File: src/rtl/spi_sram_seq.sv
// SPI-slave sequencer: deserialises command/address/write data from synchronised SCLK strobes,
// drives a req/ack SRAM port and serialises read data, with optional burst auto-increment.
module spi_sram_seq #(
    parameter int               CMD_W     = 8,
    parameter int               ADDR_W    = 8,
    parameter int               DATA_W    = 8,
    parameter logic [CMD_W-1:0] READ_CMD  = 8'h03,
    parameter logic [CMD_W-1:0] WRITE_CMD = 8'h02,
    parameter bit               BURST_EN  = 1'b1
) (
    input  logic              clk,
    input  logic              rst,
    input  logic              cs_n,
    input  logic              sclk_rise,
    input  logic              sclk_fall,
    input  logic              mosi,
    output logic              miso,
    output logic              mem_req,
    output logic              mem_we,
    output logic [ADDR_W-1:0] mem_addr,
    output logic [DATA_W-1:0] mem_wdata,
    input  logic [DATA_W-1:0] mem_rdata,
    input  logic              mem_ack,
    output logic              busy,
    output logic              cmd_err,
    output logic              ovr
);
    localparam int MAX_W = (CMD_W > ADDR_W) ? ((CMD_W > DATA_W) ? CMD_W : DATA_W)
                                            : ((ADDR_W > DATA_W) ? ADDR_W : DATA_W);
    localparam int CNT_W = $clog2(MAX_W + 1);
    localparam logic [CNT_W-1:0] CMD_N  = CNT_W'(CMD_W);
    localparam logic [CNT_W-1:0] ADDR_N = CNT_W'(ADDR_W);
    localparam logic [CNT_W-1:0] DATA_N = CNT_W'(DATA_W);

    typedef enum logic [2:0] {
        S_IDLE, S_CMD, S_ADDR, S_WR_DATA, S_WR_MEM, S_RD_MEM, S_RD_DATA, S_IGNORE
    } state_t;

    state_t             state_q, state_d;
    logic [CNT_W-1:0]   cnt_q, cnt_d, cnt_inc;
    logic [MAX_W-1:0]   sh_q, sh_d, sh_shift;
    logic               rd_q, rd_d;
    logic [ADDR_W-1:0]  addr_q, addr_d;
    logic [DATA_W-1:0]  wdata_q, wdata_d;
    logic [DATA_W-1:0]  tx_q, tx_d;
    logic               miso_q, miso_d;
    logic               req_q, req_d;
    logic               we_q, we_d;
    logic               cmd_err_q, cmd_err_d;
    logic               ovr_q, ovr_d;
    logic               ack_ok;

    always_comb begin
        state_d   = state_q;
        cnt_d     = cnt_q;
        sh_d      = sh_q;
        rd_d      = rd_q;
        addr_d    = addr_q;
        wdata_d   = wdata_q;
        tx_d      = tx_q;
        cmd_err_d = 1'b0;
        ovr_d     = 1'b0;
        cnt_inc   = cnt_q + 1'b1;
        sh_shift  = {sh_q[MAX_W-2:0], mosi};
        ack_ok    = mem_ack & req_q;

        case (state_q)
            S_IDLE: if (!cs_n) begin
                state_d = S_CMD;
                cnt_d   = '0;
            end
            S_CMD: if (cs_n) state_d = S_IDLE;
            else if (sclk_rise) begin
                sh_d  = sh_shift;
                cnt_d = cnt_inc;
                if (cnt_inc == CMD_N) begin
                    cnt_d = '0;
                    if (sh_shift[CMD_W-1:0] == READ_CMD) begin
                        rd_d    = 1'b1;
                        state_d = S_ADDR;
                    end else if (sh_shift[CMD_W-1:0] == WRITE_CMD) begin
                        rd_d    = 1'b0;
                        state_d = S_ADDR;
                    end else begin
                        state_d   = S_IGNORE;
                        cmd_err_d = 1'b1;
                    end
                end
            end
            S_ADDR: if (cs_n) state_d = S_IDLE;
            else if (sclk_rise) begin
                sh_d  = sh_shift;
                cnt_d = cnt_inc;
                if (cnt_inc == ADDR_N) begin
                    cnt_d   = '0;
                    addr_d  = sh_shift[ADDR_W-1:0];
                    state_d = rd_q ? S_RD_MEM : S_WR_DATA;
                end
            end
            S_WR_DATA: if (cs_n) state_d = S_IDLE;
            else if (sclk_rise) begin
                sh_d  = sh_shift;
                cnt_d = cnt_inc;
                if (cnt_inc == DATA_N) begin
                    cnt_d   = '0;
                    wdata_d = sh_shift[DATA_W-1:0];
                    state_d = S_WR_MEM;
                end
            end
            // Memory states hold the request until ack even if the frame ends.
            S_WR_MEM: begin
                ovr_d = sclk_rise;
                if (ack_ok) begin
                    cnt_d = '0;
                    if (cs_n) state_d = S_IDLE;
                    else if (BURST_EN) begin
                        addr_d  = addr_q + 1'b1;
                        state_d = S_WR_DATA;
                    end else state_d = S_IGNORE;
                end
            end
            S_RD_MEM: begin
                ovr_d = sclk_rise;
                if (ack_ok) begin
                    cnt_d   = '0;
                    tx_d    = mem_rdata;
                    state_d = cs_n ? S_IDLE : S_RD_DATA;
                end
            end
            S_RD_DATA: if (cs_n) state_d = S_IDLE;
            else begin
                // The MSB is already on miso after load; the first fall of a word is not a shift.
                if (sclk_fall && cnt_q != '0) tx_d = tx_q << 1;
                if (sclk_rise) begin
                    cnt_d = cnt_inc;
                    if (cnt_inc == DATA_N) begin
                        cnt_d = '0;
                        if (BURST_EN) begin
                            addr_d  = addr_q + 1'b1;
                            state_d = S_RD_MEM;
                        end else state_d = S_IGNORE;
                    end
                end
            end
            S_IGNORE: if (cs_n) state_d = S_IDLE;
            default:  state_d = S_IDLE;
        endcase

        req_d  = (state_d == S_WR_MEM) || (state_d == S_RD_MEM);
        we_d   = (state_d == S_WR_MEM);
        miso_d = (state_d == S_RD_DATA) ? tx_d[DATA_W-1] : 1'b0;
    end

    always_ff @(posedge clk or negedge rst) begin
        if (!rst) begin
            state_q   <= S_IDLE;
            cnt_q     <= '0;
            sh_q      <= '0;
            rd_q      <= 1'b0;
            addr_q    <= '0;
            wdata_q   <= '0;
            tx_q      <= '0;
            miso_q    <= 1'b0;
            req_q     <= 1'b0;
            we_q      <= 1'b0;
            cmd_err_q <= 1'b0;
            ovr_q     <= 1'b0;
        end else begin
            state_q   <= state_d;
            cnt_q     <= cnt_d;
            sh_q      <= sh_d;
            rd_q      <= rd_d;
            addr_q    <= addr_d;
            wdata_q   <= wdata_d;
            tx_q      <= tx_d;
            miso_q    <= miso_d;
            req_q     <= req_d;
            we_q      <= we_d;
            cmd_err_q <= cmd_err_d;
            ovr_q     <= ovr_d;
        end
    end

    assign miso      = miso_q;
    assign mem_req   = req_q;
    assign mem_we    = we_q;
    assign mem_addr  = addr_q;
    assign mem_wdata = wdata_q;
    assign busy      = (state_q != S_IDLE);
    assign cmd_err   = cmd_err_q;
    assign ovr       = ovr_q;
endmodule

File: config.mk
export PLATFORM = asap7
export DESIGN_NAME = spi_sram_seq
export DESIGN_NICKNAME = d
export VERILOG_FILES = /design/src/rtl/spi_sram_seq.sv
export SDC_FILE = /design/constraint.sdc
export NUM_CORES = 1
export LEC_CHECK = 0
export ABC_AREA = 1
export BUFFER_PORTS_ARGS = -buffer_cell BUFx2_ASAP7_75t_R
export CAP_MARGIN = 30
export CORE_MARGIN = 0.75
export CORE_UTILIZATION = 30
export CORNER = WC
export CTS_CLUSTER_DIAMETER = 15
export DETAILED_ROUTE_END_ITERATION = 12
export PLACE_DENSITY = 0.57
export SLEW_MARGIN = 0
export SYNTH_ARGS = -nofsm -noshare
export SYNTH_HDL_FRONTEND = slang
export SYNTH_SLANG_ARGS = --single-unit
File: constraint.sdc
# times in ps, capacitances in fF
create_clock -name clk -period 408 [get_ports clk]
set_input_delay 81.6 -clock clk [delete_from_list [all_inputs] [get_ports clk]]
set_output_delay 81.6 -clock clk [all_outputs]
set_load 0.5 [all_outputs]
# Yosys cells after proc, flatten, opt, wreduce, memory -nomap -nowiden
# Index checks and enable logic that the tools add are counted.
[word_totals]
regBits = 44
latchBits = 0
ram_bits = 0
mem_bits_ro = 0
input_bits = 15
out_inout_bits = 22
word_cells = 113
n_memories = 0
[op_classes]
n_addsub = 2
mul = 0
n_div = 0
n_lt_le_gt_ge = 0
n_eq_ne = 27
n_shift = 0
muxes = 51
n_bitwise = 2
n_reduce_logical = 18
[ops]
columns = ["operator", "n"]
rows = [
  ["$mux 8", 11],
  ["$mux 3", 20],
  ["$ne 2x2->1 const B", 12],
  ["$pmux 3 s8", 1],
  ["$pmux 8 s3", 1],
  ["$eq 3x3->1 const B", 7],
  ["$mux 4", 5],
  ["$eq 8x2->1 const B", 2],
  ["$pmux 8 s2", 1],
  ["$pmux 4 s3", 1],
  ["$mux 1", 10],
  ["$reduce_and 5->1", 2],
  ["$reduce_and 9->1", 1],
  ["$reduce_bool 3->1", 3],
  ["$add 8x1->8 const B", 1],
  ["$reduce_and 4->1", 2],
  ["$eq 3x2->1 const B", 2],
  ["$add 4x1->4 const B", 1],
  ["$eq 4x4->1 const B", 1],
  ["$ne 2x1->1 const B", 2],
  ["$reduce_bool 2->1", 2],
  ["$reduce_bool 4->1", 1],
  ["$reduce_or 4->1", 1],
  ["$eq 3x1->1 const B", 1],
  ["9 further kinds", 9],
]

# Depth between registers and ports, before layout
# Gate-level depths: netlist (run 1).
[logic_depth]
depth_word = 9
depth_mapped = 10
depth_no_buf = 9

# Worst setup path after synthesis (run 1)
# OpenSTA, ideal clock, no wires.
[synth_timing]
kind = "reg2reg"
from = "register state_q[1]"
to = "register addr_q[6], in the netlist mem_addr[6]"
arrival_ps = 341.7
required_time_ps = 371.4
slack_ps = 29.7
stages_incl_launch_ff = 10
n_path_buf = 1
synth_period_minus_slack_ps = 378.3
cell_sequence = "DFFASRHQNx1 BUFx12f INVx8 NOR2x2 NAND2x2 NAND2x1 NOR2x2 OAI21x1 AND2x4 AOI21x1"
[synth_via]
elab_chain_len = 3
word_cells_on_any_way = 14
cone_classes = "11 x eq/ne; 1 x mux; 2 x reduce/logical"
[synth_rtl]
columns = ["item", "line_no", "rtl"]
rows = [
  ["start, declared", "39", "state_t state_q, state_d;"],
  ["start signal, assigned", "169", "state_q <= state_d;"],
  ["$eq 3x2->1 or $eq 3x3->1 (tied branches)", "67", "case (state_q)"],
  ["$ne 2x2->1 (no line) or $reduce_bool 3->1 (tied branches)", "--", ""],
  ["$reduce_and 9->1 (no line)", "--", ""],
  ["end signal, assigned", "173", "addr_q <= addr_d;"],
  ["end, declared", "43", "logic [ADDR_W-1:0] addr_q, addr_d;"],
]
# Parallel ways exist; a longest one is shown, timed or not.
# A chain may end at the register's enable or synchronous reset.

# Worst setup path after layout (run 1)
[layout_timing]
from = "register state_q[1]"
to = "register miso_q, in the netlist miso"
[layout_via]
elab_chain_len = 6
word_cells_on_any_way = 28
cone_classes = "8 x eq/ne; 19 x mux; 1 x reduce/logical"
[layout_rtl]
columns = ["item", "line_no", "rtl"]
rows = [
  ["$mux 3, on equally long branches (3 in series)", "--", ""],
  ["$pmux 3 s8 *", "67", ""],
  ["net state_d[1]", "39", ""],
  ["$eq 3x3->1 *", "151", "miso_d = (state_d == S_RD_DATA) ? tx_d[DATA_W-1] : 1'b0;"],
  ["$mux 1 *", "151", ""],
  ["net miso_d", "46", "logic miso_q, miso_d;"],
  ["end signal, assigned", "176", "miso_q <= miso_d;"],
  ["end, declared", "46", ""],
]
# Mark *: on every way through the listed nets, which the timed path passes. The rest lies on a longest branch.

==> impl_metrics.yaml, run 1 <==
synth:
  synth_top_area_share_pct: 40.4
  synth_seq_cells: 44
  yosysSeqAreaShare_pct: 40.4
  syn_area_per_cell_um2: 0.138
  synth.top_cells.by_area: "DFFASRHQNx1, NOR2x1, NAND2x1, AO21x1, INVx1"
  postSynthCellCount: 298
  synth_cell_type_count: 35
  synth_top_cell_by_area: "DFFASRHQNx1"
  netlist_area_um2: 41.2
  yosys_warnings: 1
drt:
  wl_per_cell_um: 1.60
  drt_iter0_drc: 62
  drt-vias-per-instance: 5.69
  num_vias: 2783
  m4_length_um: 49
  wl_m3_um: 395
  drt-m2-wl_um: 323
  detail-route-antenna-nets: 0
  route.detailed.drc: 0
  routed_wl_um: 783
  drt_pass1_iterations: 3
final_layout:
  multi_input_area_um2: 20.3
  final_common_cell: "BUFx2"
  regArea_um2: 16.7
  final_area_um2: 50.1
  syn_to_final_growth_pct: 21.5
  diodes: 0
  stdcell_count: 489
  drive_gt1_share_pct: 30.3
  final_core_util_pct: 36.8
  fin_nets: 417
  n_fill_cell: 673
  final_cell_mix: "BUFx2, INVx1, DFFASRHQNx1, TIEHIx1, NOR2x1"
flow_run:
  max-cap-violations: 0
power_and_ir_drop:
  clkPwrFrac_pct: 17.1
  p_int_uw: 191
  p_sw_share_pct: 41.8
  p_per_area_nw_per_um2: 6570
  peakVddDrop_uv: 1700
  seqPwrFrac_pct: 35.1
  p_sw_uw: 138
  p_leak_uw: 0.531
  comb_power_share_pct: 47.8
clock_network:
  cts_hold_buf: 0
  ctsHtreeMaxLevel: 2
  cts_buffers: 5
  clockBufferDepth: 2
  clkLatencyLatePin_ps: 84
  root_buffer: "BUFx4"
  cts.clk_slew.worst_paths_ps: 41
  cts_tree: "done"
  clock-sinks: 44
setup_path:
  rr_startpoint: "state_q[1]$_DFF_PN0_"
  critical_path.startpoint: "state_q[1]$_DFF_PN0_"
  endpoint_kind: "flop"
  cp-endpoint: "miso$_DFF_PN0_"
  worst-endpoint-required_ps: 464
  r2r_end: "miso$_DFF_PN0_"
  rr_worst_depth: 9
  worst-path-max-fanout: 5
  critPathArrivalTime_ps: 450
  rrSetupSlack_ps: 14
  start_kind: "flop"
  criticalPathCategory: "reg2reg"
floorplan:
  placementRows: 43
  die_height_um: 13.2
  core-area_um2: 136
  die_w_um: 13.2
  start_util_pct: 30.3
  ioPinCount: 37
  die_area_um2: 175
timing:
  final-max-slew-violation-count: 0
  period_share_pct: 96.6
  finalSetupTns_ps: 0
  max_freq_mhz: 2540
  tightest_slew_ps: 132
  finalCriticalPeriod_ps: 394
  fin_hold_ws_ps: 5.83
  setup_viol: 0
  max_slew_margin_pct: 58.8
  skew_ps: 5.65
  hold_viol: 0
global_route:
  grt_overflow: 0
  grt_pass1_vias: 2730
  grt_max_degree: 29
  grt_pass1_wl_mm: 1.30
  grt_usage_pct: 5.74
worst_hold_path:
  hold_path.class: "in2async"
placement:
  place_congestion: 0.536
  hpwl_um: 608
  portBuffers: 36
  dp.cells: 470
  dpl_cell_area_um2: 48.1
status:
  outcome: "finished, final reports clean"
-- cells in the mapped netlist (all sizes together) --
cell type / number
NAND2: 34
AO32: 1
BUF: 9
TIEHI: 1
AOI21: 12
INV: 59
AO221: 6
OAI22: 1
AND3: 11
AOI22: 1
OAI21: 17
AOI211: 1
OR3: 4
AO21: 26
OA21: 8
NOR3: 5
NOR2: 42
AND2: 7
OA22: 1
NAND3: 6
AND4: 2
DFFASRHQN: 44
-- flip-flops by register name, indices dropped and copies added (netlist names) --
name,flops
mem_addr,8
mem_wdata,8
tx_q,8
sh_q,7
cnt_q,4
state_q,3
cmd_err,1
mem_req,1
mem_we,1
miso,1
ovr,1
rd_q,1
-- cell type report --
class	count	share of cell area, %
Clock buffer	7	1.31
Clock inverter	1	0.204
Inverter	59	5.93
Multi-Input combinational cell	185	40.4
Sequential cell	44	33.3
Tap cell	86	5.00
Tie cell	44	3.84
Timing Repair Buffer	63	10.0
-- power by group through the flow --
stage	Combinational, uW	Clock, uW	Sequential [uW]
final	157	56.2	116
after global routing	166	60.6	117
after CTS	152	57.7	116
after detailed placement	147	0	118
after global placement	146	0	118
after floorplan	121	0	118
-- routing by layer --
metal | GRT usage (%) | part of all wire, % | vias up
M6 | 0 | 0 | 0
M4 | 1.70 | 6.3 | 22
M5 | 1.23 | 1.9 | 0
M1 | - | - | 1108
M7 | 0 | 0 | -
M3 | 11.6 | 50 | 108
M2 | 13.5 | 41 | 1545
-- how the worst min path moves through the flow --
stage                                 start                 endpoint  slack (ps)
floorplan                               rst        cmd_err$_DFF_PN0_          53
global placement    mem_addr[3]$_DFFE_PN0P_  mem_addr[3]$_DFFE_PN0P_          89
detailed placement  mem_addr[3]$_DFFE_PN0P_  mem_addr[3]$_DFFE_PN0P_          89
CTS                                     rst      tx_q[4]$_DFFE_PN0P_           6
global route                            rst      tx_q[4]$_DFFE_PN0P_           4
finish                                  rst      tx_q[4]$_DFFE_PN0P_           6
-- cells by family after synthesis --
group           after synthesis  share of synthesized area [%]
compound gates               74                           19.6
buf+inv                      68                           11.0
flops                        44                           40.4
other cells                   1                          0.106
simple gates                111                           28.9
-- critical path: stages (launching register included) --
cell	delay, ps
DFFASRHQNx1	98
BUFx6f	41
BUFx4f	37
NOR2x2	31
NAND2x2	27
INVx1	22
AOI21x1	24
NAND3x2	40
NAND2x1	23
NOR3x1	21
-- through the flow --
| stage | setup WS, ps | power (uW) |
|---|---|---|
| 6_report | 14.0 | 329 |
| 3_5_place_dp | 14.0 | 265 |
| 3_3_place_gp | 19.5 | 264 |
| 4_1_cts | -2.12 | 325 |
| 5_1_grt | -0.0870 | 344 |
| 2_1_floorplan | 29.7 | 240 |
-- timing repair --
item	in CTS	in global routing
pin swaps	0	7
endpoints found under the setup margin	1	20
setup buffers	5	6
gates resized for setup	2	10
Note: power is estimated with default switching activity, not from simulation.
==> run 2, diff against run 1 <==
ABC_AREA = 0   (was 1)
==> run 2 against run 1 <==
The run now ends with setup timing unresolved. Register-to-register slack worse by 27 ps. Total power grew 31%. Via count increased by 1.2%. First-iteration DRC count increased by 21%. Non-clock buffer count rose by 25. Flip-flop and latch count stayed put. Critical path depth is 3 lower. Hold slack gained 5.1 ps. Largest power group unchanged.
==> impl_metrics.yaml, run 2 <==
status:
  outcome: "finished with violations"
  violations: "setup timing"
final_layout:
  fin_nets: 405
  drive_gt1_share_pct: 39.4
  final_common_cell: "BUFx2"
  final_area_um2: 47.8
  final_cell_mix: "BUFx2, DFFASRHQNx1, TIEHIx1, INVx1, NAND2x1"
  n_fill_cell: 634
  diodes: 0
  syn_to_final_growth_pct: 29.1
timing:
  grt_setup_unrepaired: "true"
  finalCriticalPeriod_ps: 421
  tightest_slew_ps: 149
  period_share_pct: 103
  max_freq_mhz: 2370
  final-max-slew-violation-count: 0
  setup_viol: 3
  max_slew_margin_pct: 53.4
  hold_viol: 0
  fin_ws_ps: -13.2
  skew_ps: 5.98
global_route:
  grt_pass1_wl_mm: 1.23
  grt_pass1_vias: 2656
  grt_usage_pct: 5.80
  grt_max_degree: 25
  grt_overflow: 0
setup_path:
  worst-path-max-fanout: 3
  endpoint_kind: "flop"
  start_kind: "flop"
  criticalPathCategory: "reg2reg"
  worst-endpoint-required_ps: 465
  critPathArrivalTime_ps: 478
drt:
  drt-vias-per-instance: 5.98
  route.detailed.drc: 0
  wl_per_cell_um: 1.57
  routed_wl_um: 739
  detail-route-antenna-nets: 0
  drt_iter0_drc: 75
  num_vias: 2817
  drt_pass1_iterations: 3
power_and_ir_drop:
  power_uw: 431
  p_sw_share_pct: 38.3
  p_sw_uw: 165
  p_int_uw: 266
  p_per_area_nw_per_um2: 9020
  seqPwrFrac_pct: 33.9
  p_leak_uw: 0.505
  comb_power_share_pct: 52.3
  peakVddDrop_uv: 3210
  clkPwrFrac_pct: 13.8
synth:
  synth.top_cells.by_area: "DFFASRHQNx1, OA21x2, INVx1, NAND2x1, AO21x1"
  synth_cell_type_count: 38
  synth_top_area_share_pct: 45.0
  ys_async_sr_fraction_pct: 100
  synth_commonest_cells: "DFFASRHQNx1, INVx1, NAND2x1"
  synth_top_cell_by_area: "DFFASRHQNx1"
  synthFlopType: "DFFASRHQNx1"
  yosys_warnings: 1
  yosysSeqAreaShare_pct: 45.0
  netlist_area_um2: 37.0
  postSynthCellCount: 266
  syn_area_per_cell_um2: 0.139
  synth_seq_cells: 44
floorplan:
  die_area_um2: 159
  placementRows: 40
  die_height_um: 12.6
  ioPinCount: 37
  core-area_um2: 120
  die_w_um: 12.6
  start_util_pct: 31.0
clock_network:
  cts.clk_slew.worst_paths_ps: 40
  ctsHtreeMaxLevel: 2
  root_buffer: "BUFx4"
  clkLatencyLatePin_ps: 84
  clockBufferDepth: 2
  cts_tree: "done"
  clock-sinks: 44
  cts_buffers: 5
  cts_hold_buf: 0
placement:
  hpwl_um: 564
  place_congestion: 0.577
  portBuffers: 36
  dpl_cell_area_um2: 45.7
flow_run:
  max-cap-violations: 0
worst_hold_path:
  hold_path.class: "in2async"
run 2: kinds of logic (layout without fill, tap and decap cells):
kind of cell | after synthesis | after routing | synth area share [%]
and+or+nand+nor | 89 | 90 | 22.7
AOI/OAI and AO/OA | 72 | 72 | 22.3
DFF | 44 | 44 | 45.0
other | 1 | 44 | 0.118
buffers and inverters | 60 | 141 | 9.80
run 2: final timing paths:
path	start	endpoint	slack (ps)	cells after the start
setup / recovery	cnt_q[1]$_DFFE_PN0P_	miso$_DFF_PN0_	-13	6
hold / removal	rst	cnt_q[0]$_DFFE_PN0P_	11	1
setup reg to reg	cnt_q[1]$_DFFE_PN0P_	miso$_DFF_PN0_	-13	6
hold reg to reg	mem_addr[3]$_DFFE_PN0P_	mem_addr[3]$_DFFE_PN0P_	90	1
max in group asynchronous	rst	cmd_err$_DFF_PN0_	268	2
min in group clk	mem_rdata[0]	tx_q[0]$_DFFE_PN0P_	25	2
run 2: power groups by stage:
stage / registers [uW] / logic [uW] / clock network [uW]
after floorplan: 155 / 156 / 0
after global placement: 151 / 206 / 0
after detailed placement: 152 / 207 / 0
after CTS: 146 / 216 / 61.5
after global routing: 149 / 238 / 64.5
final: 146 / 226 / 59.5
run 2: layout make-up:
class / count / area, um2 / area share, %
repair buffers: 88 / 7.01 / 14.7
tie cells: 44 / 1.92 / 4.02
multi-input cells: 162 / 16.9 / 35.4
clock inverters: 2 / 0.175 / 0.366
well taps: 80 / 2.33 / 4.88
inverters: 45 / 2.07 / 4.33
flip-flops and latches: 44 / 16.7 / 34.9
clock buffers: 6 / 0.685 / 1.43
run 2: routing by layer:
layer	global-route usage (%)	up-vias	wire length, um
M7	0	-	0
M6	0	0	0
M5	2.04	0	25
M4	1.38	32	49
M3	11.5	127	355
M2	13.5	1557	309
M1	-	1101	-
run 2: timing repair:
item / 4_1_cts / 5_1_grt
setup buffers: 4 / 4
resized for setup: 3 / 13
pin swaps: 2 / 12
setup endpoints to repair: 18 / 26
gates cloned: 1 / 1
run 2: worst max-delay path: stages, from the launching register on:
cell         delay, ps
DFFASRHQNx1        100
OR2x2               44
OR3x2               57
OR4x1               62
OA211x2             63
OAI21x1             18
AND4x2              51
run 2: through the flow:
| stage | worst slack, ps | setup TNS (ps) | util (%) | instances | hold WS, ps |
|---|---|---|---|---|---|
| floorplan | -55.9 | -358 | - | 309 | 53.4 |
| global placement | -15.5 | -62.2 | 38.2 | 453 | 90.4 |
| detailed placement | -20.9 | -115 | 38.2 | 453 | 91.6 |
| CTS | -10.9 | -20.2 | 39.3 | 466 | 13.6 |
| global route | -20.6 | -87.2 | 40.0 | 471 | 11.0 |
| finish | -13.2 | -22.1 | 40.0 | 471 | 10.9 |
==> run 3, diff against run 2 <==
CORE_UTILIZATION = 50   (was 30)
PLACE_DENSITY = 0.8   (was 0.57)
==> run 3 against run 2 <==
Largest cell class unchanged. Die area is 36% lower. Critical path type unchanged. Clock power shrank 18%. Via count up 2.1%. The flow still finishes with violations (setup timing). Global-route usage grew 3.0 points. Non-clock buffer count grew 3. Hold slack lost 10 ps. Critical path depth did not move. Utilization grew 26 points.
==> impl_metrics.yaml, run 3 (same netlist as run 2, synthesis figures left out) <==
timing:
  fin_ws_ps: -18.9
  period_share_pct: 105
  final-max-slew-violation-count: 0
  hold_viol: 0
  max_slew_margin_pct: 57.2
  finalCriticalPeriod_ps: 427
  tightest_slew_ps: 137
  max_freq_mhz: 2340
  skew_ps: 9.76
  setup_viol: 7
  finalSetupTns_ps: -68.4
  grt_setup_unrepaired: "true"
placement:
  portBuffers: 36
  place_congestion: 0.563
  hpwl_um: 544
setup_path:
  start_kind: "flop"
  criticalPathCategory: "reg2reg"
  worst-endpoint-required_ps: 467
  critPathArrivalTime_ps: 486
  worst-path-max-fanout: 3
  endpoint_kind: "flop"
global_route:
  grt_usage_pct: 8.81
  grt_overflow: 0
  grt_pass1_wl_mm: 1.14
  grt_max_degree: 26
  grt_pass1_vias: 2584
final_layout:
  diodes: 0
  final_common_cell: "BUFx2"
  final_cell_mix: "BUFx2, DFFASRHQNx1, TIEHIx1, INVx1, OA21x2"
  syn_to_final_growth_pct: 28.6
  drive_gt1_share_pct: 40.4
  fin_nets: 408
power_and_ir_drop:
  p_per_area_nw_per_um2: 8930
  p_leak_uw: 0.510
  power_uw: 426
  peakVddDrop_uv: 2680
drt:
  route.detailed.drc: 0
  drt-vias-per-instance: 6.31
  drt_pass1_iterations: 4
  wl_per_cell_um: 1.57
  drt_iter0_drc: 71
  routed_wl_um: 714
  detail-route-antenna-nets: 0
  num_vias: 2876
clock_network:
  clkLatencyLatePin_ps: 85
  clock-sinks: 44
  clockBufferDepth: 2
  cts_buffers: 5
  cts.clk_slew.worst_paths_ps: 68
  root_buffer: "BUFx2"
  cts_hold_buf: 0
  ctsHtreeMaxLevel: 2
  cts_tree: "done"
status:
  violations: "setup timing"
  outcome: "finished with violations"
floorplan:
  die_height_um: 10.1
  die_w_um: 10.1
  start_util_pct: 51.6
  die_area_um2: 102
  ioPinCount: 37
  placementRows: 31
  core-area_um2: 71.9
worst_hold_path:
  hold_path.class: "in2async"
flow_run:
  max-cap-violations: 0
==> run 3: cell types whose count changed in the layout (fill, tap and decap cells not counted) <==
cell	previous run	this run
BUFx4	5	0
BUFx2	69	76
INVx6	0	1
BUFx6f	5	6
NAND2x2	2	4
INVx2	3	2
INVx5	2	1
INVx4	0	1
BUFx8	1	0
AND5x1	3	2
AND5x2	0	1
NAND2x1	21	19
INVx1	41	42
==> run 3: critical path, cell delays in order, from the launching register on <==
cell         delay (ps)
DFFASRHQNx1         106
OR2x2                44
OR3x2                58
OR4x1                63
OA211x2              59
OAI21x1              17
AND4x2               52
==> run 3: path summary, 6_finish.rpt <==
kind | start | endpoint | slack (ps) | cells past startpoint
min | rst | mem_addr[5]$_DFFE_PN0P_ | 0.5 | 1
min reg2reg | mem_addr[3]$_DFFE_PN0P_ | mem_addr[3]$_DFFE_PN0P_ | 89 | 1
max | cnt_q[1]$_DFFE_PN0P_ | miso$_DFF_PN0_ | -19 | 6
max in group asynchronous | rst | tx_q[4]$_DFFE_PN0P_ | 270 | 2
min in group clk | mem_rdata[0] | tx_q[0]$_DFFE_PN0P_ | 19 | 2
max reg2reg | cnt_q[1]$_DFFE_PN0P_ | miso$_DFF_PN0_ | -19 | 6
==> run 3: routing by layer <==
layer / GRT usage [%] / up-vias / wire, um
M3: 17.8 / 169 / 360
M6: 0 / 0 / 0
M7: 0 / - / 0
M4: 1.78 / 32 / 64
M1: - / 1107 / -
M5: 2.75 / 0 / 25
M2: 20.7 / 1568 / 264
==> run 3: cell type report <==
cell class,count,area (um2)
clock buffers,5,0.365
well taps,62,1.81
clock inverters,3,0.277
multi-input cells,162,17.2
tie cells,44,1.92
repair buffers,91,7.30
inverters,45,2.06
fillers,408,24.2
flip-flops and latches,44,16.7
==> run 3: repair_timing <==
item                       4_1_cts  5_1_grt
setup endpoints to repair       27       31
cloned                           1        1
pin swaps                        5        5
setup buffers                    4        4
gates resized for setup          8       11
==> run 3: report_power, final <==
part | total (uW) | switching [uW] | internal [uW]
clock network | 48.7 | 35.2 | 13.5
logic | 230 | 115 | 114
registers | 147 | 19.8 | 127
total | 426 | 170 | 255
==> run 3: per-stage QoR <==
stage                     hold WS (ps)  cell area (um2)  setup WS (ps)  utilization [%]  instances
after floorplan                   53.4             39.1          -55.9                -        309
after detailed placement          91.9             45.4          -12.8             63.2        438
after global placement            90.1             45.4          -8.51             63.2        438
final                            0.512             47.6          -18.9             66.3        456
after CTS                         3.29             46.8          -17.0             65.1        451
after global routing             0.475             47.6          -31.0             66.3        456
